File: src/rtl/ising_seq_pkg.sv
// Shared types and constants for the Ising-machine run sequencer.
// Holds the FSM state encoding, core register map and control codes.
package ising_seq_pkg;

    typedef enum logic [2:0] {
        ST_IDLE    = 3'd0,
        ST_HOLD    = 3'd1,
        ST_START   = 3'd2,
        ST_RUN     = 3'd3,
        ST_STOP    = 3'd4,
        ST_RD_REQ  = 3'd5,
        ST_RD_WAIT = 3'd6,
        ST_FIN     = 3'd7
    } seq_state_t;

    localparam logic [31:0] CTRL_ADDR        = 32'h0000_0000;
    localparam logic [31:0] SPIN_BASE_ADDR   = 32'h0000_0100;

    localparam logic [31:0] CTRL_RESET_SPINS = 32'd0;
    localparam logic [31:0] CTRL_ENABLE_OSC  = 32'd1;
    localparam logic [31:0] CTRL_FREEZE      = 32'd2;

    // Byte address of spin word idx (32-bit words, 4-byte stride).
    function automatic logic [31:0] spin_addr(input logic [3:0] idx);
        return SPIN_BASE_ADDR + {26'd0, idx, 2'b00};
    endfunction

endpackage

File: src/rtl/ising_seq_rdtimer.sv
// Loadable 32-bit down-counter; expire is high while the count is zero.
// One instance times both the anneal duration and the read-data timeout.
module ising_seq_rdtimer (
    input  logic        clk,
    input  logic        rst_n,
    input  logic        load,
    input  logic [31:0] load_val,
    input  logic        dec,
    output logic        expired
);

    logic [31:0] count_r;

    // Load has priority; decrement saturates at zero.
    always_ff @(posedge clk or negedge rst_n) begin
        if (!rst_n) begin
            count_r <= 32'd0;
        end else if (load) begin
            count_r <= load_val;
        end else if (dec && (count_r != 32'd0)) begin
            count_r <= count_r - 32'd1;
        end else begin
            count_r <= count_r;
        end
    end

    assign expired = (count_r == 32'd0);

endmodule

File: src/rtl/ising_run_seq.sv
// Run sequencer: resets and enables the Ising core, anneals for a set number
// of clocks, freezes it, then reads N_WORDS spin words into a result buffer.
module ising_run_seq
    import ising_seq_pkg::*;
#(
    parameter int unsigned N_WORDS    = 4,
    parameter int unsigned RD_TIMEOUT = 255
) (
    input  logic        clk_main_a0,
    input  logic        rst_main_n,
    input  logic        cmd_start,
    input  logic        cmd_abort,
    input  logic [31:0] cmd_run_cycles,
    output logic        busy,
    output logic        done,
    output logic        err,
    input  logic [3:0]  res_idx,
    output logic [31:0] res_data,
    output logic        core_wvalid,
    output logic [31:0] core_waddr,
    output logic [31:0] core_wdata,
    output logic        core_arvalid,
    output logic [31:0] core_araddr,
    input  logic        core_rvalid,
    input  logic [31:0] core_rdata,
    input  logic [1:0]  core_rresp,
    output logic        core_rready
);

    localparam logic [3:0]  LAST_IDX     = 4'(N_WORDS - 1);
    localparam logic [4:0]  N_WORDS_W    = 5'(N_WORDS);
    localparam logic [31:0] TIMEOUT_LOAD = 32'(RD_TIMEOUT - 1);

    seq_state_t  state_r;
    logic [3:0]  idx_r;
    logic [31:0] res_buf_r [16];

    logic        timer_load_s;
    logic [31:0] timer_val_s;
    logic        timer_dec_s;
    logic        timer_expired_s;

    ising_seq_rdtimer u_timer (
        .clk      (clk_main_a0),
        .rst_n    (rst_main_n),
        .load     (timer_load_s),
        .load_val (timer_val_s),
        .dec      (timer_dec_s),
        .expired  (timer_expired_s)
    );

    // Timer control: anneal length on start, read timeout on each read request.
    always_comb begin
        timer_load_s = 1'b0;
        timer_val_s  = 32'd0;
        timer_dec_s  = 1'b0;
        case (state_r)
            ST_IDLE: begin
                if (cmd_start) begin
                    timer_load_s = 1'b1;
                    timer_val_s  = cmd_run_cycles;
                end else begin
                    timer_load_s = 1'b0;
                end
            end
            ST_RUN: begin
                timer_dec_s = 1'b1;
            end
            ST_RD_REQ: begin
                timer_load_s = 1'b1;
                timer_val_s  = TIMEOUT_LOAD;
            end
            ST_RD_WAIT: begin
                timer_dec_s = 1'b1;
            end
            default: begin
                timer_load_s = 1'b0;
            end
        endcase
    end

    // Main sequencer; strobes and flags are registered so they align with the
    // state that owns them (e.g. the HOLD write is visible while in HOLD).
    always_ff @(posedge clk_main_a0 or negedge rst_main_n) begin
        if (!rst_main_n) begin
            state_r      <= ST_IDLE;
            busy         <= 1'b0;
            done         <= 1'b0;
            err          <= 1'b0;
            core_wvalid  <= 1'b0;
            core_waddr   <= 32'd0;
            core_wdata   <= 32'd0;
            core_arvalid <= 1'b0;
            core_araddr  <= 32'd0;
            idx_r        <= 4'd0;
            for (int i = 0; i < 16; i++) begin
                res_buf_r[i] <= 32'd0;
            end
        end else begin
            done         <= 1'b0;
            core_wvalid  <= 1'b0;
            core_arvalid <= 1'b0;
            case (state_r)
                ST_IDLE: begin
                    if (cmd_start) begin
                        err         <= 1'b0;
                        busy        <= 1'b1;
                        state_r     <= ST_HOLD;
                        core_wvalid <= 1'b1;
                        core_waddr  <= CTRL_ADDR;
                        core_wdata  <= CTRL_RESET_SPINS;
                    end else begin
                        busy <= 1'b0;
                    end
                end
                ST_HOLD: begin
                    state_r     <= ST_START;
                    core_wvalid <= 1'b1;
                    core_waddr  <= CTRL_ADDR;
                    core_wdata  <= CTRL_ENABLE_OSC;
                end
                ST_START: begin
                    state_r <= ST_RUN;
                end
                ST_RUN: begin
                    if (cmd_abort) begin
                        state_r     <= ST_FIN;
                        done        <= 1'b1;
                        err         <= 1'b1;
                        core_wvalid <= 1'b1;
                        core_waddr  <= CTRL_ADDR;
                        core_wdata  <= CTRL_RESET_SPINS;
                    end else if (timer_expired_s) begin
                        state_r     <= ST_STOP;
                        idx_r       <= 4'd0;
                        core_wvalid <= 1'b1;
                        core_waddr  <= CTRL_ADDR;
                        core_wdata  <= CTRL_FREEZE;
                    end else begin
                        state_r <= ST_RUN;
                    end
                end
                ST_STOP: begin
                    state_r      <= ST_RD_REQ;
                    core_arvalid <= 1'b1;
                    core_araddr  <= spin_addr(idx_r);
                end
                ST_RD_REQ: begin
                    if (cmd_abort) begin
                        state_r     <= ST_FIN;
                        done        <= 1'b1;
                        err         <= 1'b1;
                        core_wvalid <= 1'b1;
                        core_waddr  <= CTRL_ADDR;
                        core_wdata  <= CTRL_RESET_SPINS;
                    end else begin
                        state_r <= ST_RD_WAIT;
                    end
                end
                ST_RD_WAIT: begin
                    // Abort outranks a coincident read beat, whose data is dropped.
                    if (cmd_abort) begin
                        state_r     <= ST_FIN;
                        done        <= 1'b1;
                        err         <= 1'b1;
                        core_wvalid <= 1'b1;
                        core_waddr  <= CTRL_ADDR;
                        core_wdata  <= CTRL_RESET_SPINS;
                    end else if (core_rvalid) begin
                        res_buf_r[idx_r] <= core_rdata;
                        if (core_rresp != 2'b00) begin
                            err <= 1'b1;
                        end else begin
                            err <= err;
                        end
                        if (idx_r == LAST_IDX) begin
                            state_r <= ST_FIN;
                            done    <= 1'b1;
                        end else begin
                            idx_r        <= idx_r + 4'd1;
                            state_r      <= ST_RD_REQ;
                            core_arvalid <= 1'b1;
                            core_araddr  <= spin_addr(idx_r + 4'd1);
                        end
                    end else if (timer_expired_s) begin
                        state_r <= ST_FIN;
                        done    <= 1'b1;
                        err     <= 1'b1;
                    end else begin
                        state_r <= ST_RD_WAIT;
                    end
                end
                ST_FIN: begin
                    state_r <= ST_IDLE;
                    busy    <= 1'b0;
                end
                default: begin
                    state_r <= ST_IDLE;
                    busy    <= 1'b0;
                end
            endcase
        end
    end

    assign core_rready = (state_r == ST_RD_WAIT);

    // Out-of-range indices read as zero.
    always_comb begin
        if ({1'b0, res_idx} < N_WORDS_W) begin
            res_data = res_buf_r[res_idx];
        end else begin
            res_data = 32'd0;
        end
    end

endmodule

File: config.mk
export PLATFORM = asap7
export DESIGN_NAME = ising_run_seq
export DESIGN_NICKNAME = d
export VERILOG_FILES = /design/src/rtl/ising_seq_pkg.sv /design/src/rtl/ising_seq_rdtimer.sv /design/src/rtl/ising_run_seq.sv
export SDC_FILE = /design/constraint.sdc
export NUM_CORES = 1
export LEC_CHECK = 0
export BUFFER_PORTS_ARGS = -buffer_cell BUFx2_ASAP7_75t_R
export CORE_MARGIN = 2
export CORE_UTILIZATION = 54
export CORNER = WC
export DETAILED_ROUTE_END_ITERATION = 10
export GPL_TIMING_DRIVEN = 0
export PLACE_DENSITY = 0.78
export SLEW_MARGIN = 0
export SYNTH_ARGS = -nofsm -noshare
export SYNTH_HDL_FRONTEND = slang
export SYNTH_HIERARCHICAL = 1
export SYNTH_MINIMUM_KEEP_SIZE = 0
export SYNTH_SLANG_ARGS = --single-unit
File: constraint.sdc
# times in ps, capacitances in fF
create_clock -name clk_main_a0 -period 705 [get_ports clk_main_a0]
set_input_delay 141 -clock clk_main_a0 [delete_from_list [all_inputs] [get_ports clk_main_a0]]
set_output_delay 141 -clock clk_main_a0 [all_outputs]
set_load 3 [all_outputs]
File: asap7_excerpts/config.mk
# Some lines of asap7/config.mk
# A value set with ?= is a default, which the design's own settings replace.
export DONT_USE_CELLS          = *x1p*_ASAP7* *xp*_ASAP7*
export DONT_USE_CELLS          += SDF* ICG*
export IO_PLACER_H             ?= M4
export IO_PLACER_V             ?= M5
export PLACE_DENSITY ?= 0.60
export MIN_ROUTING_LAYER       ?= M2
export MIN_CLK_ROUTING_LAYER   ?= M4
export MAX_ROUTING_LAYER       ?= M7
File: asap7_excerpts/tech.lef
# Some lines of asap7/lef/asap7_tech_1x_201209.lef
LAYER M2
  TYPE ROUTING ;
  DIRECTION HORIZONTAL ;
  WIDTH 0.018 ;
  PITCH 0.045 0.036 ;
END M2
LAYER M3
  TYPE ROUTING ;
  DIRECTION VERTICAL ;
  PITCH 0.036 ;
  WIDTH 0.018 ;
END M3
LAYER M4
  TYPE ROUTING ;
  DIRECTION HORIZONTAL ;
  PITCH 0.048 ;
  WIDTH 0.024 ;
END M4
LAYER M5
  TYPE ROUTING ;
  DIRECTION VERTICAL ;
  PITCH 0.048 ;
  WIDTH 0.024 ;
END M5
LAYER M6
  TYPE ROUTING ;
  DIRECTION HORIZONTAL ;
  PITCH 0.064 ;
  WIDTH 0.032 ;
END M6
LAYER M7
  TYPE ROUTING ;
  DIRECTION VERTICAL ;
  PITCH 0.064 ;
  WIDTH 0.032 ;
  TYPE ROUTING ;
  DIRECTION VERTICAL ;
END M7
# Some lines of asap7/lef/asap7sc7p5t_28_R_1x_220121a.lef
SITE asap7sc7p5t
  CLASS CORE ;
  SIZE 0.054 BY 0.270 ;
END asap7sc7p5t
File: asap7_excerpts/setRC.tcl
# Some lines of asap7/setRC.tcl
# Resistance in kohm and capacitance in fF, per um of wire. Final timing uses extracted values instead.
set_layer_rc -layer M2 -resistance 4.62311E-02 -capacitance 1.84542E-01
set_layer_rc -layer M3 -resistance 3.63251E-02 -capacitance 1.53955E-01
set_layer_rc -layer M4 -resistance 2.03083E-02 -capacitance 1.89434E-01
set_layer_rc -layer M5 -resistance 1.93005E-02 -capacitance 1.71593E-01
set_layer_rc -layer M6 -resistance 1.18619E-02 -capacitance 1.76146E-01
set_layer_rc -layer M7 -resistance 1.25311E-02 -capacitance 1.47030E-01
set_wire_rc -signal -resistance 3.23151E-02 -capacitance 1.73323E-01
set_wire_rc -clock -resistance 5.13971E-02 -capacitance 1.44549E-01
File: asap7_excerpts/cells.lib
/* An excerpt, not the whole library; the values are those that the flow read. Cells: for some kinds
   of gate, the type with the most total area after synthesis (run 1). Some cells of the worst setup
   path after synthesis (run 1) are included. Some of that path's arcs have their delay table, in
   full. The other tables are samples, cut to their first index points. All files have the units and
   conditions of the first. Other cells, attributes and tables are omitted. */
/* asap7/lib/NLDM/asap7sc7p5t_INVBUF_RVT_SS_nldm_220122.lib.gz */
library (asap7sc7p5t_INVBUF_RVT_SS_nldm_211120) {
  delay_model : table_lookup;
  capacitive_load_unit (1,ff);
  leakage_power_unit : "1pW";
  time_unit : "1ps";
  voltage_unit : "1V";
  input_threshold_pct_fall : 50;
  input_threshold_pct_rise : 50;
  nom_temperature : 100;
  nom_voltage : 0.63;
  output_threshold_pct_fall : 50;
  output_threshold_pct_rise : 50;
  slew_lower_threshold_pct_fall : 10;
  slew_lower_threshold_pct_rise : 10;
  slew_upper_threshold_pct_fall : 90;
  slew_upper_threshold_pct_rise : 90;
  operating_conditions (PVT_0P63V_100C) {
    process : 1;
    temperature : 100;
    voltage : 0.63;
  }
  lu_table_template (delay_template_7x7_x1) {
    variable_1 : input_net_transition;
    variable_2 : total_output_net_capacitance;
  }
  power_lut_template (power_template_7x7_x1) {
    variable_1 : input_transition_time;
    variable_2 : total_output_net_capacitance;
  }
  cell (BUFx2_ASAP7_75t_R) {
    area : 0.0729;
    leakage_power () {
      value : 1885.9;
    }
    pin (Y) {
      direction : output;
      function : "A";
      timing () {
        related_pin : "A";
        timing_sense : positive_unate;
        timing_type : combinational;
        cell_rise (delay_template_7x7_x1) {
          index_1 ("5, 10, 20, 40, 80, 160, 320");
          index_2 ("1.44, 2.88, 5.76, 11.52, 23.04, 46.08, 92.16");
          values ( \
            "24.4071, 29.7048, 39.3654, 58.0474, 95.0163, 168.819, 316.285", \
            "26.3042, 31.6256, 41.1868, 59.9505, 96.839, 170.67, 318.201", \
            "29.897, 35.1704, 44.8399, 63.53, 100.531, 174.337, 321.807", \
            "36.702, 41.9959, 51.6744, 70.2806, 107.291, 181.112, 328.579", \
            "46.8935, 52.3365, 62.1418, 80.8792, 117.768, 191.583, 339.081", \
            "60.9308, 66.7068, 76.5867, 95.437, 132.318, 205.994, 353.48", \
            "79.8397, 86.3696, 96.8407, 115.442, 152.355, 226.391, 373.977" \
          );
        }
      }
      internal_power () {
        related_pin : "A";
        rise_power (power_template_7x7_x1) {
          index_1 ("5, 10, 20");
          index_2 ("1.44, 2.88");
          values ( \
            "0.136934, 0.143171", \
            "0.135041, 0.141069", \
            "0.130876, 0.135984" \
          );
        }
      }
    }
    pin (A) {
      direction : input;
      capacitance : 0.5065;
    }
  }
}
/* asap7/lib/NLDM/asap7sc7p5t_SEQ_RVT_SS_nldm_220123.lib */
library (asap7sc7p5t_SEQ_RVT_SS_nldm_220123) {
  power_lut_template (passive_power_template_7x1) {
    variable_1 : input_transition_time;
  }
  cell (DFFASRHQNx1_ASAP7_75t_R) {
    area : 0.37908;
    leakage_power () {
      value : 4004.39;
    }
    pin (QN) {
      direction : output;
      function : "IQN";
    }
    pin (CLK) {
      direction : input;
      capacitance : 0.433982;
      internal_power () {
        when : "(!D * !RESETN * !SETN * !QN)";
        rise_power (passive_power_template_7x1) {
          index_1 ("5, 10, 20");
          values ( \
            "0.212268, 0.210696, 0.208206" \
          );
        }
      }
    }
    pin (D) {
      direction : input;
      capacitance : 0.527811;
    }
    pin (RESETN) {
      direction : input;
      capacitance : 0.704025;
    }
    pin (SETN) {
      direction : input;
      capacitance : 1.02641;
    }
    ff (IQN,IQNN) {
      clear : "!SETN";
      clocked_on : "CLK";
      next_state : "!D";
      preset : "!RESETN";
    }
  }
}
/* asap7/lib/NLDM/asap7sc7p5t_SIMPLE_RVT_SS_nldm_211120.lib.gz */
library (asap7sc7p5t_SIMPLE_RVT_SS_nldm_211120) {
  lu_table_template (delay_template_7x7_x1) {
    variable_1 : input_net_transition;
    variable_2 : total_output_net_capacitance;
  }
  cell (AND3x1_ASAP7_75t_R) {
    area : 0.08748;
    pin (Y) {
      direction : output;
      function : "(A * B * C)";
      timing () {
        related_pin : "A";
        timing_sense : positive_unate;
        timing_type : combinational;
        cell_fall (delay_template_7x7_x1) {
          index_1 ("5, 10, 20, 40, 80, 160, 320");
          index_2 ("0.72, 1.44, 2.88, 5.76, 11.52, 23.04, 46.08");
          values ( \
            "20.3433, 24.3182, 31.5829, 45.6314, 73.5266, 129.198, 240.483", \
            "22.1466, 26.0418, 33.3103, 47.3759, 75.2738, 130.938, 242.223", \
            "25.5733, 29.5653, 36.8528, 50.918, 78.8124, 134.488, 245.773", \
            "31.5268, 35.6471, 42.928, 56.9762, 84.9954, 140.314, 251.56", \
            "39.0155, 43.3676, 50.9563, 65.2074, 92.8051, 148.729, 260.008", \
            "48.3919, 53.1003, 61.0556, 75.4453, 103.541, 159.415, 270.581", \
            "59.8164, 65.1734, 73.7563, 88.4899, 116.659, 172.32, 283.826" \
          );
        }
      }
    }
    pin (A) {
      direction : input;
      capacitance : 0.548668;
    }
    pin (B) {
      direction : input;
      capacitance : 0.511133;
    }
    pin (C) {
      direction : input;
      capacitance : 0.510343;
    }
  }
  cell (NAND2x1_ASAP7_75t_R) {
    area : 0.08748;
    leakage_power () {
      value : 1019.9;
    }
    pin (Y) {
      direction : output;
      function : "(!A) + (!B)";
    }
    pin (A) {
      direction : input;
      capacitance : 0.924899;
    }
    pin (B) {
      direction : input;
      capacitance : 0.924444;
    }
  }
  cell (OR2x2_ASAP7_75t_R) {
    area : 0.08748;
    pin (Y) {
      direction : output;
      function : "(A) + (B)";
      timing () {
        related_pin : "A";
        timing_sense : positive_unate;
        timing_type : combinational;
        cell_fall (delay_template_7x7_x1) {
          index_1 ("5, 10, 20, 40, 80, 160, 320");
          index_2 ("1.44, 2.88, 5.76, 11.52, 23.04, 46.08, 92.16");
          values ( \
            "35.482, 40.6937, 49.3193, 64.3653, 92.7919, 148.784, 260.431", \
            "36.8618, 42.101, 50.722, 65.7727, 94.2038, 150.192, 261.849", \
            "39.4118, 44.6492, 53.2617, 68.3489, 96.7655, 152.782, 264.424", \
            "44.2834, 49.4875, 58.1488, 73.2201, 101.653, 157.664, 269.293", \
            "52.104, 57.5934, 66.4009, 81.6684, 110.13, 166.133, 277.745", \
            "62.4248, 68.1651, 77.5249, 93.1923, 121.838, 177.845, 289.44", \
            "75.6178, 81.9792, 91.8812, 108.094, 137.037, 193.357, 305.081" \
          );
        }
      }
    }
    pin (A) {
      direction : input;
      capacitance : 0.473034;
    }
    pin (B) {
      direction : input;
      capacitance : 0.486821;
    }
  }
}
# Yosys cells after proc, flatten, opt, wreduce, memory -nomap -nowiden
# Index checks and enable logic that the tools add are counted.
classes:
  add_sub_neg: 4
  n_mul: 0
  div: 0
  magnitude_cmp: 4
  n_eq_ne: 19
  shift: 0
  mux: 61
  bitwise_logic: 3
  n_reduce_logical: 20
op_table:
  columns: ["op", "n"]
  rows:
  - ["$bwmux 512", 1]
  - ["$mux 32", 16]
  - ["$pmux 32 s4", 2]
  - ["$bmux 32 s4", 1]
  - ["$demux 32 s4", 1]
  - ["$pmux 32 s2", 2]
  - ["$logic_not 32->1", 1]
  - ["$reduce_bool 32->1", 1]
  - ["$sub 32x1->32 const B", 1]
  - ["$pmux 3 s8", 1]
  - ["$add 9x6->10 const A", 2]
  - ["$mux 4", 5]
  - ["$mux 1", 19]
  - ["$mux 3", 5]
  - ["$eq 3x3->1 const B", 4]
  - ["$ne 2x2->1 const B", 6]
  - ["$ge 5x5->1 const B", 2]
  - ["$not 4->5", 2]
  - ["$reduce_bool 2->1", 5]
  - ["$ne 4x3->1 const B", 2]
  - ["$pmux 1 s2", 4]
  - ["$pmux 4 s2", 1]
  - ["$reduce_and 4->1", 2]
  - ["$eq 3x2->1 const B", 2]
  - ["19 further kinds", 23]
totals:
  reg_bits: 652
  latch_bits: 0
  ramBits: 0
  rom_bits: 0
  output_inout_bits: 134
  wordCells: 138
  memories: 0

# Logic depth before layout (Yosys ltp)
# Gate-level depths: netlist (run 1).
depth:
  ltp_word: 6
  depth_mapped: 11
  ltp_nobuf: 9

# Hierarchy
# The synthesis (run 1) kept the hierarchy.
modules_own_cells:
  columns: ["mod", "instances", "cells_each", "area_each_um2", "seq_area_each_um2"]
  rows:
  - ["ising_run_seq", 1, 954, 124.615, 55.725]
  - ["ising_seq_rdtimer", 1, 258, 36.158, 12.131]

# Least setup slack after synthesis (run 1)
# No wires, ideal clock.
synth_path:
  path_kind: "register -> register"
  from: "reg state_r[2]"
  to: "reg u_timer.count_r[18]"
  setup_time_ps: 33.3
  arrival_ps: 522.7
  required_ps: 671.7
  slack_ps: 149.1
  path_stages_with_launch: 11
  period_less_slack_ps: 555.9
  path_cell_list: "DFFASRHQNx1 BUFx2 AND3x1 BUFx2 AND2x2 OR2x2 INVx1 BUFx2 BUFx2 OA211x2 BUFx2"
synth_between:
  word_cells_on_any_way: 11
  cone_classes: "eq/ne: 3; mux: 4; reduce/logical: 4"
synth_rtl:
  columns: ["item", "line_no", "source"]
  rows:
  - ["from (decl)", "ising_run_seq.sv:34", "seq_state_t state_r;"]
  - ["from (signal assigned)", "ising_run_seq.sv:86", "state_r <= ST_IDLE;"]
  - ["from (signal assigned)", "ising_run_seq.sv:108", "state_r <= ST_HOLD;"]
  - ["from (signal assigned)", "ising_run_seq.sv:117", "state_r <= ST_START;"]
  - ["$eq 3x3->1 or $logic_not 3->1 (tied branches)", "ising_run_seq.sv:57", "case (state_r)"]
  - ["$pmux 1 s2 *", "ising_run_seq.sv:57", null]
  - ["net timer_load_s", "ising_run_seq.sv:38", "logic timer_load_s;"]
  - ["$mux 32 or $reduce_bool 2->1 (tied branches)", null, null]
  - ["to (signal assigned)", "ising_seq_rdtimer.sv:19", "count_r <= load_val;"]
  - ["to (signal assigned)", "ising_seq_rdtimer.sv:21", "count_r <= count_r - 32'd1;"]
  - ["to (signal assigned)", "ising_seq_rdtimer.sv:23", "count_r <= count_r;"]
  - ["to (decl)", "ising_seq_rdtimer.sv:12", "logic [31:0] count_r;"]
# Mark *: on every way through the listed nets, which the timed path passes. The rest lies on a longest branch.
# A chain may end at the register's enable or synchronous reset.

# Final worst setup path (run 1)
# Same ends and word-level chain as after synthesis.

# Cells and area after synthesis (run 1), for the excerpt's cell types
synth_cells_by_type:
  columns: ["lib_cell", "n", "area_um2"]
  rows:
  - ["DFFASRHQNx1", 179, 67.855]
  - ["BUFx2", 163, 11.883]
  - ["NAND2x1", 125, 10.935]
  - ["AND3x1", 42, 3.674]
  - ["OR2x2", 8, 0.700]
  - ["other types (38)", 695, 65.727]
  - ["all cells", 1212, 160.774]

# Slew, load and delay along the worst setup path after synthesis (run 1)
# No wires, ideal clock.
synth_path_start:
  path_kind: "register -> register"
  launch_clk_at_ps: 0.0
synth_arcs:
  columns: ["lib_cell", "pins", "edge_in_out", "input_slew_ps", "load_cap_fF", "cell_delay_ps", "t_out_ps"]
  rows:
  - ["DFFASRHQNx1", "CLK->QN", "rise->fall", 0.0, 2.60, 99.3, 99.3]
  - ["BUFx2", "A->Y", "fall->fall", 57.1, 5.82, 57.7, 156.9]
  - ["AND3x1", "A->Y", "fall->fall", 36.7, 0.51, 29.3, 186.3]
  - ["BUFx2", "A->Y", "fall->fall", 11.1, 5.42, 41.4, 227.6]
  - ["AND2x2", "B->Y", "fall->fall", 33.9, 4.17, 46.9, 274.5]
  - ["OR2x2", "A->Y", "fall->fall", 28.6, 1.08, 40.2, 314.7]
  - ["INVx1", "A->Y", "fall->rise", 16.5, 1.94, 22.0, 336.7]
  - ["BUFx2", "A->Y", "rise->rise", 32.1, 5.44, 47.9, 384.6]
  - ["BUFx2", "A->Y", "rise->rise", 44.2, 8.41, 61.4, 446.0]
  - ["OA211x2", "A1->Y", "rise->rise", 65.1, 0.51, 51.1, 497.1]
  - ["BUFx2", "A->Y", "rise->rise", 17.2, 0.53, 25.6, 522.7]
synth_capture:
  arrival_ps: 522.7
  required_ps: 671.7
  slack_ps: 149.1

==> flow_metrics.env, run 1 <==
export IMPL_tns_ps=0
export IMPL_cts_made_buffers=17
export IMPL_timing_fmax_mhz=1590
export IMPL_r2r_cells=10
export IMPL_dp_hpwl_um=2830
export IMPL_area_growth_pct=18.7
export IMPL_syn_cell_area_um2=161
export IMPL_grt_pass1_wl_um=5810
export IMPL_cts_resized=0
export IMPL_ys_types=43
export IMPL_fin_skew_ps=7.83
export IMPL_h_tree_depth=4
export IMPL_wl_m4_um=449
export IMPL_r2r_end="u_timer/count_r[18]$_DFFE_PN0P_"
export IMPL_p_comb_share_pct=41.4
export IMPL_grt_pass1_vias=10700
export IMPL_cp_arrival_ps=722
export IMPL_finalSetupViolations=0
export IMPL_port_buffers=117
export IMPL_async_reset_ff_share_pct=100
export IMPL_hp_class="in2async"
export IMPL_m3_length_um=1900
export IMPL_slew_violations=0
export IMPL_cts_setup_buffers=0
export IMPL_avgSynthCellArea_um2=0.133
export IMPL_yosysWarnings=33
export IMPL_power_net_switching_mw=0.366
export IMPL_grtUsageTotal_pct=9.99
export IMPL_finalWirelength_um=3790
export IMPL_r2r_slack_ps=77
export IMPL_via_per_inst=6.91
export IMPL_core_area_um2=292
export IMPL_wl_per_cell_um=2.16
export IMPL_clock_path_buffers=2
export IMPL_hold_violations=0
export IMPL_drc=0
export IMPL_outcome="finished, final reports clean"
export IMPL_drt_pass1_iter_count=4
export IMPL_cp_start_kind="flop"
export IMPL_drive_above_1_share_pct=34.5
export IMPL_layout_nets=1690
export IMPL_utilization_pct=65.3
export IMPL_cp_max_fo=10
export IMPL_seqPwrFrac_pct=40.2
export IMPL_final_cell_mix="BUFx2, DFFASRHQNx1, TIEHIx1"
export IMPL_intPower_mw=0.698
export IMPL_synth_seq_area_share_pct=42.2
export IMPL_required_ps=799
export IMPL_clkLatencyLatePin_ps=127
export IMPL_p_leak_nw=2090
export IMPL_dr_first_iter_drc_count=340
export IMPL_path_clk_slew_ps=25
export IMPL_num_vias=12100
export IMPL_fp_dieH_um=21.3
export IMPL_r2r_start="state_r[2]$_DFFE_PN0P_"
export IMPL_peakVddDrop_v=0.00200
export IMPL_gp_congestion=0.567
export IMPL_rsz0062_at_grt="false"
export IMPL_critPathKind="reg2reg"
export IMPL_maxCapViolations=0
export IMPL_power_frac_clock_pct=18.4
export IMPL_grt_max_degree=69
export IMPL_finalPower_mw=1.07
export IMPL_fin_crit_ps=628
export IMPL_power_density_mw_per_mm2=5590
export IMPL_cts_sinks=179
export IMPL_fp_dieW_um=21.3
export IMPL_yosys_most_used_dff="DFFASRHQNx1"
export IMPL_period_share_pct=89.1
export IMPL_hold_buffers=0
export IMPL_cts_root_buffer="BUFx4"
export IMPL_mostFrequentLayoutCell="BUFx2"
export IMPL_m2Wirelength_um=1260
export IMPL_antenna_left=0
export IMPL_tightest_slew_ps=166
export IMPL_synth_seq_cells=179
export IMPL_diodes=0
export IMPL_cts_tree="done"
export IMPL_slew_headroom_pct=48.1
export IMPL_highest_signal_layer="M5"
export IMPL_start_util_pct=55.0
export IMPL_syn_inst=1212
export IMPL_end_kind="flop"
export IMPL_num_io_pins=209
export IMPL_switching_share_pct=34.3
export IMPL_die_area_um2=452
export IMPL_grt_overflow_total=0
export IMPL_num_rows=63
==> metrics by stage <==
stage	worst slack [ps]	hold WS (ps)	std cells	instance area (um^2)
CTS	80.8	28.0	1753	191
detailed placement	90.1	80.9	1722	186
global placement	-16.0	81.3	1720	185
finish	76.7	28.0	1753	191
global route	56.3	24.3	1753	191
floorplan	149	78.2	1477	172
==> cell type report <==
type | instances | area [um^2]
sequential | 179 | 67.9
timing repair buffer | 119 | 9.51
tap | 126 | 3.67
multi-input combinational | 721 | 72.5
tie | 268 | 11.7
clock inverter | 5 | 0.437
clock buffer | 26 | 4.78
fill | 1668 | 101
inverter | 118 | 5.19
buffer | 191 | 15.1
==> Yosys cell counts, drive strengths merged (8+ instances only) <==
master     count  area share [%]
AO21         122             6.6
AND5          12             1.1
AND2          24             1.3
AO221          9            0.87
AND4          17             1.1
OAI21         18             1.3
OR3           26             1.4
DFFASRHQN    179              42
NAND2        125             6.8
OR4           12            0.76
NOR2         108             5.9
NAND3          8            0.80
INV          118             3.2
BUF          191             9.4
OA211         75             5.4
AND3          42             2.3
OA21          80             5.1
OR2            8            0.44
==> cell families after synthesis <==
group	share of synthesized area, %
AOI/OAI and AO/OA	21.9
xor gates and xnor gates	0.798
buffers and inverters	12.6
DFF	42.2
other	0.0816
and+or+nand+nor	22.3
==> power groups by stage <==
stage	Sequential [mW]	Combinational, mW	Clock [mW]
after floorplan	0.424	0.378	0
after global placement	0.434	0.432	0
after detailed placement	0.433	0.438	0
after CTS	0.428	0.440	0.198
after global routing	0.434	0.464	0.206
final	0.429	0.441	0.196
==> critical path: stages, from the launching register on <==
cell and delay (ps):
DFFASRHQNx1 117, BUFx2 64, AND3x1 32, BUFx2 44, AND2x2 51, OR2x2 42, INVx1 26, BUFx2 57
BUFx2 73, OA211x2 57, BUFx2 27
==> layer usage <==
metal  track usage (%)  vias up
M7                   0        -
M6                   0        0
M5                3.26        0
M4                2.86      171
M3                20.8      917
M2                21.7     6517
M1                   -     4503
==> state kept, by name, indices dropped and copies added, names as in the netlist <==
register         cells
core_wdata           2
state_r              3
done                 1
idx_r                4
busy                 1
core_wvalid          1
err                  1
res_buf_r          128
core_arvalid         1
u_timer/count_r     32
core_araddr          5
==> worst max-delay path by stage <==
stage                     depth (start not counted)                   start  slack (ps)                              end
after floorplan                                  10  state_r[2]$_DFFE_PN0P_         149  u_timer/count_r[18]$_DFFE_PN0P_
after CTS                                        10  state_r[2]$_DFFE_PN0P_          81  u_timer/count_r[18]$_DFFE_PN0P_
after detailed placement                         10  state_r[2]$_DFFE_PN0P_          90  u_timer/count_r[18]$_DFFE_PN0P_
after global routing                             11  state_r[2]$_DFFE_PN0P_          56  u_timer/count_r[17]$_DFFE_PN0P_
after global placement                            1              rst_main_n         -16       core_araddr[8]$_DFFE_PN0P_
final                                            10  state_r[2]$_DFFE_PN0P_          77  u_timer/count_r[18]$_DFFE_PN0P_
(Power assumes the default switching activity.)
==> inputs of run 2 (changes only) <==
--- a/config.mk
+++ b/config.mk
@@ -7,11 +7,11 @@
 export LEC_CHECK = 0
 export BUFFER_PORTS_ARGS = -buffer_cell BUFx2_ASAP7_75t_R
 export CORE_MARGIN = 2
-export CORE_UTILIZATION = 54
+export CORE_UTILIZATION = 49
 export CORNER = WC
 export DETAILED_ROUTE_END_ITERATION = 10
 export GPL_TIMING_DRIVEN = 0
-export PLACE_DENSITY = 0.78
+export PLACE_DENSITY = 0.75
 export SLEW_MARGIN = 0
 export SYNTH_ARGS = -nofsm -noshare
 export SYNTH_HDL_FRONTEND = slang
==> constraint.sdc (replaced) <==
# times in ps, capacitances in fF
create_clock -name clk_main_a0 -period 510 [get_ports clk_main_a0]
set_input_delay 102 -clock clk_main_a0 [delete_from_list [all_inputs] [get_ports clk_main_a0]]
set_output_delay 102 -clock clk_main_a0 [all_outputs]
set_load 3 [all_outputs]
==> flow_metrics.env, run 2 (synthesis gave the netlist of run 1 again) <==
export IMPL_outcome="finished, final reports clean"
export IMPL_layout_nets=1762
export IMPL_antenna_left=0
export IMPL_start_util_pct=50.0
export IMPL_p_leak_nw=2220
export IMPL_die_area_um2=489
export IMPL_tightest_slew_ps=147
export IMPL_fill_cells=1695
export IMPL_wl_per_cell_um=2.26
export IMPL_final_cell_mix="BUFx2, DFFASRHQNx1, TIEHIx1"
export IMPL_timing_fmax_mhz=1970
export IMPL_mostFrequentLayoutCell="BUFx2"
export IMPL_largest_register_ff_count=128
export IMPL_clkLatencyLatePin_ps=130
export IMPL_registers_top_by_ff_count="res_buf_r"
export IMPL_cts_sinks=179
export IMPL_max_stage_delay_ps=112
export IMPL_required_ps=609
export IMPL_h_tree_depth=4
export IMPL_area_growth_pct=23.2
export IMPL_gp_congestion=0.579
export IMPL_crit_top_cell="BUFx6f"
export IMPL_cp_max_fo=10
export IMPL_port_buffers=117
export IMPL_period_share_pct=99.4
export IMPL_hold_violations=0
export IMPL_grtUsageTotal_pct=10.1
export IMPL_path_clk_slew_ps=30
export IMPL_slew_headroom_pct=53.9
export IMPL_cp_arrival_ps=605
export IMPL_critPathKind="reg2reg"
export IMPL_cp_slowest_cell="DFFASRHQNx1"
export IMPL_fin_crit_ps=507
export IMPL_fp_dieW_um=22.1
export IMPL_m3_length_um=2000
export IMPL_grt_pass1_vias=11200
export IMPL_finalNonFillerCells=1831
export IMPL_core_area_um2=321
export IMPL_fp_dieH_um=22.1
export IMPL_cp_start_kind="flop"
export IMPL_maxCapViolations=0
export IMPL_num_vias=12700
export IMPL_hp_class="in2reg"
export IMPL_reg_top3="res_buf_r (128), u_timer/count_r (32), core_araddr (5)"
export IMPL_num_rows=66
export IMPL_drive_above_1_share_pct=37.9
export IMPL_utilization_pct=61.6
export IMPL_drt_pass1_iter_count=4
export IMPL_power_density_mw_per_mm2=7770
export IMPL_placed_cells=1728
export IMPL_grt_max_degree=65
export IMPL_fin_skew_ps=9.03
export IMPL_cts_root_buffer="BUFx4"
export IMPL_drc=0
export IMPL_peakVddDrop_v=0.00311
export IMPL_dp_hpwl_um=3000
export IMPL_tns_ps=0
export IMPL_end_kind="flop"
export IMPL_wl_m4_um=584
export IMPL_diodes=0
export IMPL_worstPathCellList="AND5x2 -> AND4x2 -> BUFx6f -> AO31x2 -> BUFx6f -> AND2x4 -> AO221x2"
export IMPL_clock_path_buffers=2
export IMPL_via_per_inst=6.92
export IMPL_dr_first_iter_drc_count=309
export IMPL_slew_violations=0
export IMPL_grt_overflow_total=0
export IMPL_grt_pass1_wl_um=6250
export IMPL_finalWirelength_um=4130
export IMPL_m2Wirelength_um=1370
export IMPL_hold_ws_ps=6.43
export IMPL_num_io_pins=209
export IMPL_finalSetupViolations=0
export IMPL_cts_tree="done"
export IMPL_cts_made_buffers=17
-- run 2: changes by cell type in the layout (fill, tap and decap cells not counted), sizes merged --
cell,before,now
AO31,6,7
BUF,336,400
CKINVDC,0,2
INV,123,128
-- run 2: metrics by stage --
step                worst slack [ps]  instance area [um^2]  power (mW)
global placement                -177                   185        1.20
CTS                            0.241                   195        1.51
floorplan                      -16.1                   173        1.11
global route                   -2.00                   198        1.59
finish                          3.20                   198        1.54
detailed placement             -65.1                   186        1.21
-- run 2: cell type report --
cell class	count	area [um^2]	share of cell area, %
plain buffers	190	15.5	7.83
clock buffers	19	3.62	1.83
clock inverters	12	1.63	0.824
inverters	118	5.34	2.69
multi-input cells	722	73.4	37.1
flip-flops and latches	179	67.9	34.3
well taps	132	3.85	1.94
tie cells	268	11.7	5.92
repair buffers	191	15.1	7.63
-- run 2: power breakdown --
group	total, mW	internal (mW)	switching, mW
sequential	0.582	0.495	0.0872
combinational	0.697	0.364	0.331
clock	0.259	0.127	0.132
-- run 2: worst paths after layout --
check	from	cells past startpoint	slack, ps	endpoint
max in group asynchronous	rst_main_n	4	263	u_timer/count_r[18]$_DFFE_PN0P_
worst max register to register	u_timer/count_r[21]$_DFFE_PN0P_	7	3	u_timer/count_r[19]$_DFFE_PN0P_
min in group asynchronous	rst_main_n	2	10	res_buf_r[455]$_DFFE_PN0P_
worst min register to register	core_wdata[0]$_DFFE_PN0P_	1	85	core_wdata[0]$_DFFE_PN0P_
worst min-delay path	core_rdata[18]	2	6	res_buf_r[402]$_DFFE_PN0P_
worst max-delay path	u_timer/count_r[21]$_DFFE_PN0P_	7	3	u_timer/count_r[19]$_DFFE_PN0P_
-- run 2: timing repair --
action,in CTS,in global routing
hold buffers,1,8
endpoints found under the hold margin,63,19
cloned,2,1
setup endpoints to repair,68,72
pin swaps,6,16
setup buffers,31,30
resized for setup,19,20
-- run 2: routing by layer --
layer	track usage, %	part of all wire [%]
M2	22.0	33
M3	20.2	48
M4	3.96	14
M5	3.12	4.2
M6	0	0
M7	0	0
-- run 2: critical path: cells and delay by family (launching register included) --
kind / cells / cell delay (ps)
flip-flops: 1 / 112
AND/OR/NAND/NOR: 3 / 175
AO/OA/AOI/OAI: 2 / 99
buffers and inverters: 2 / 84
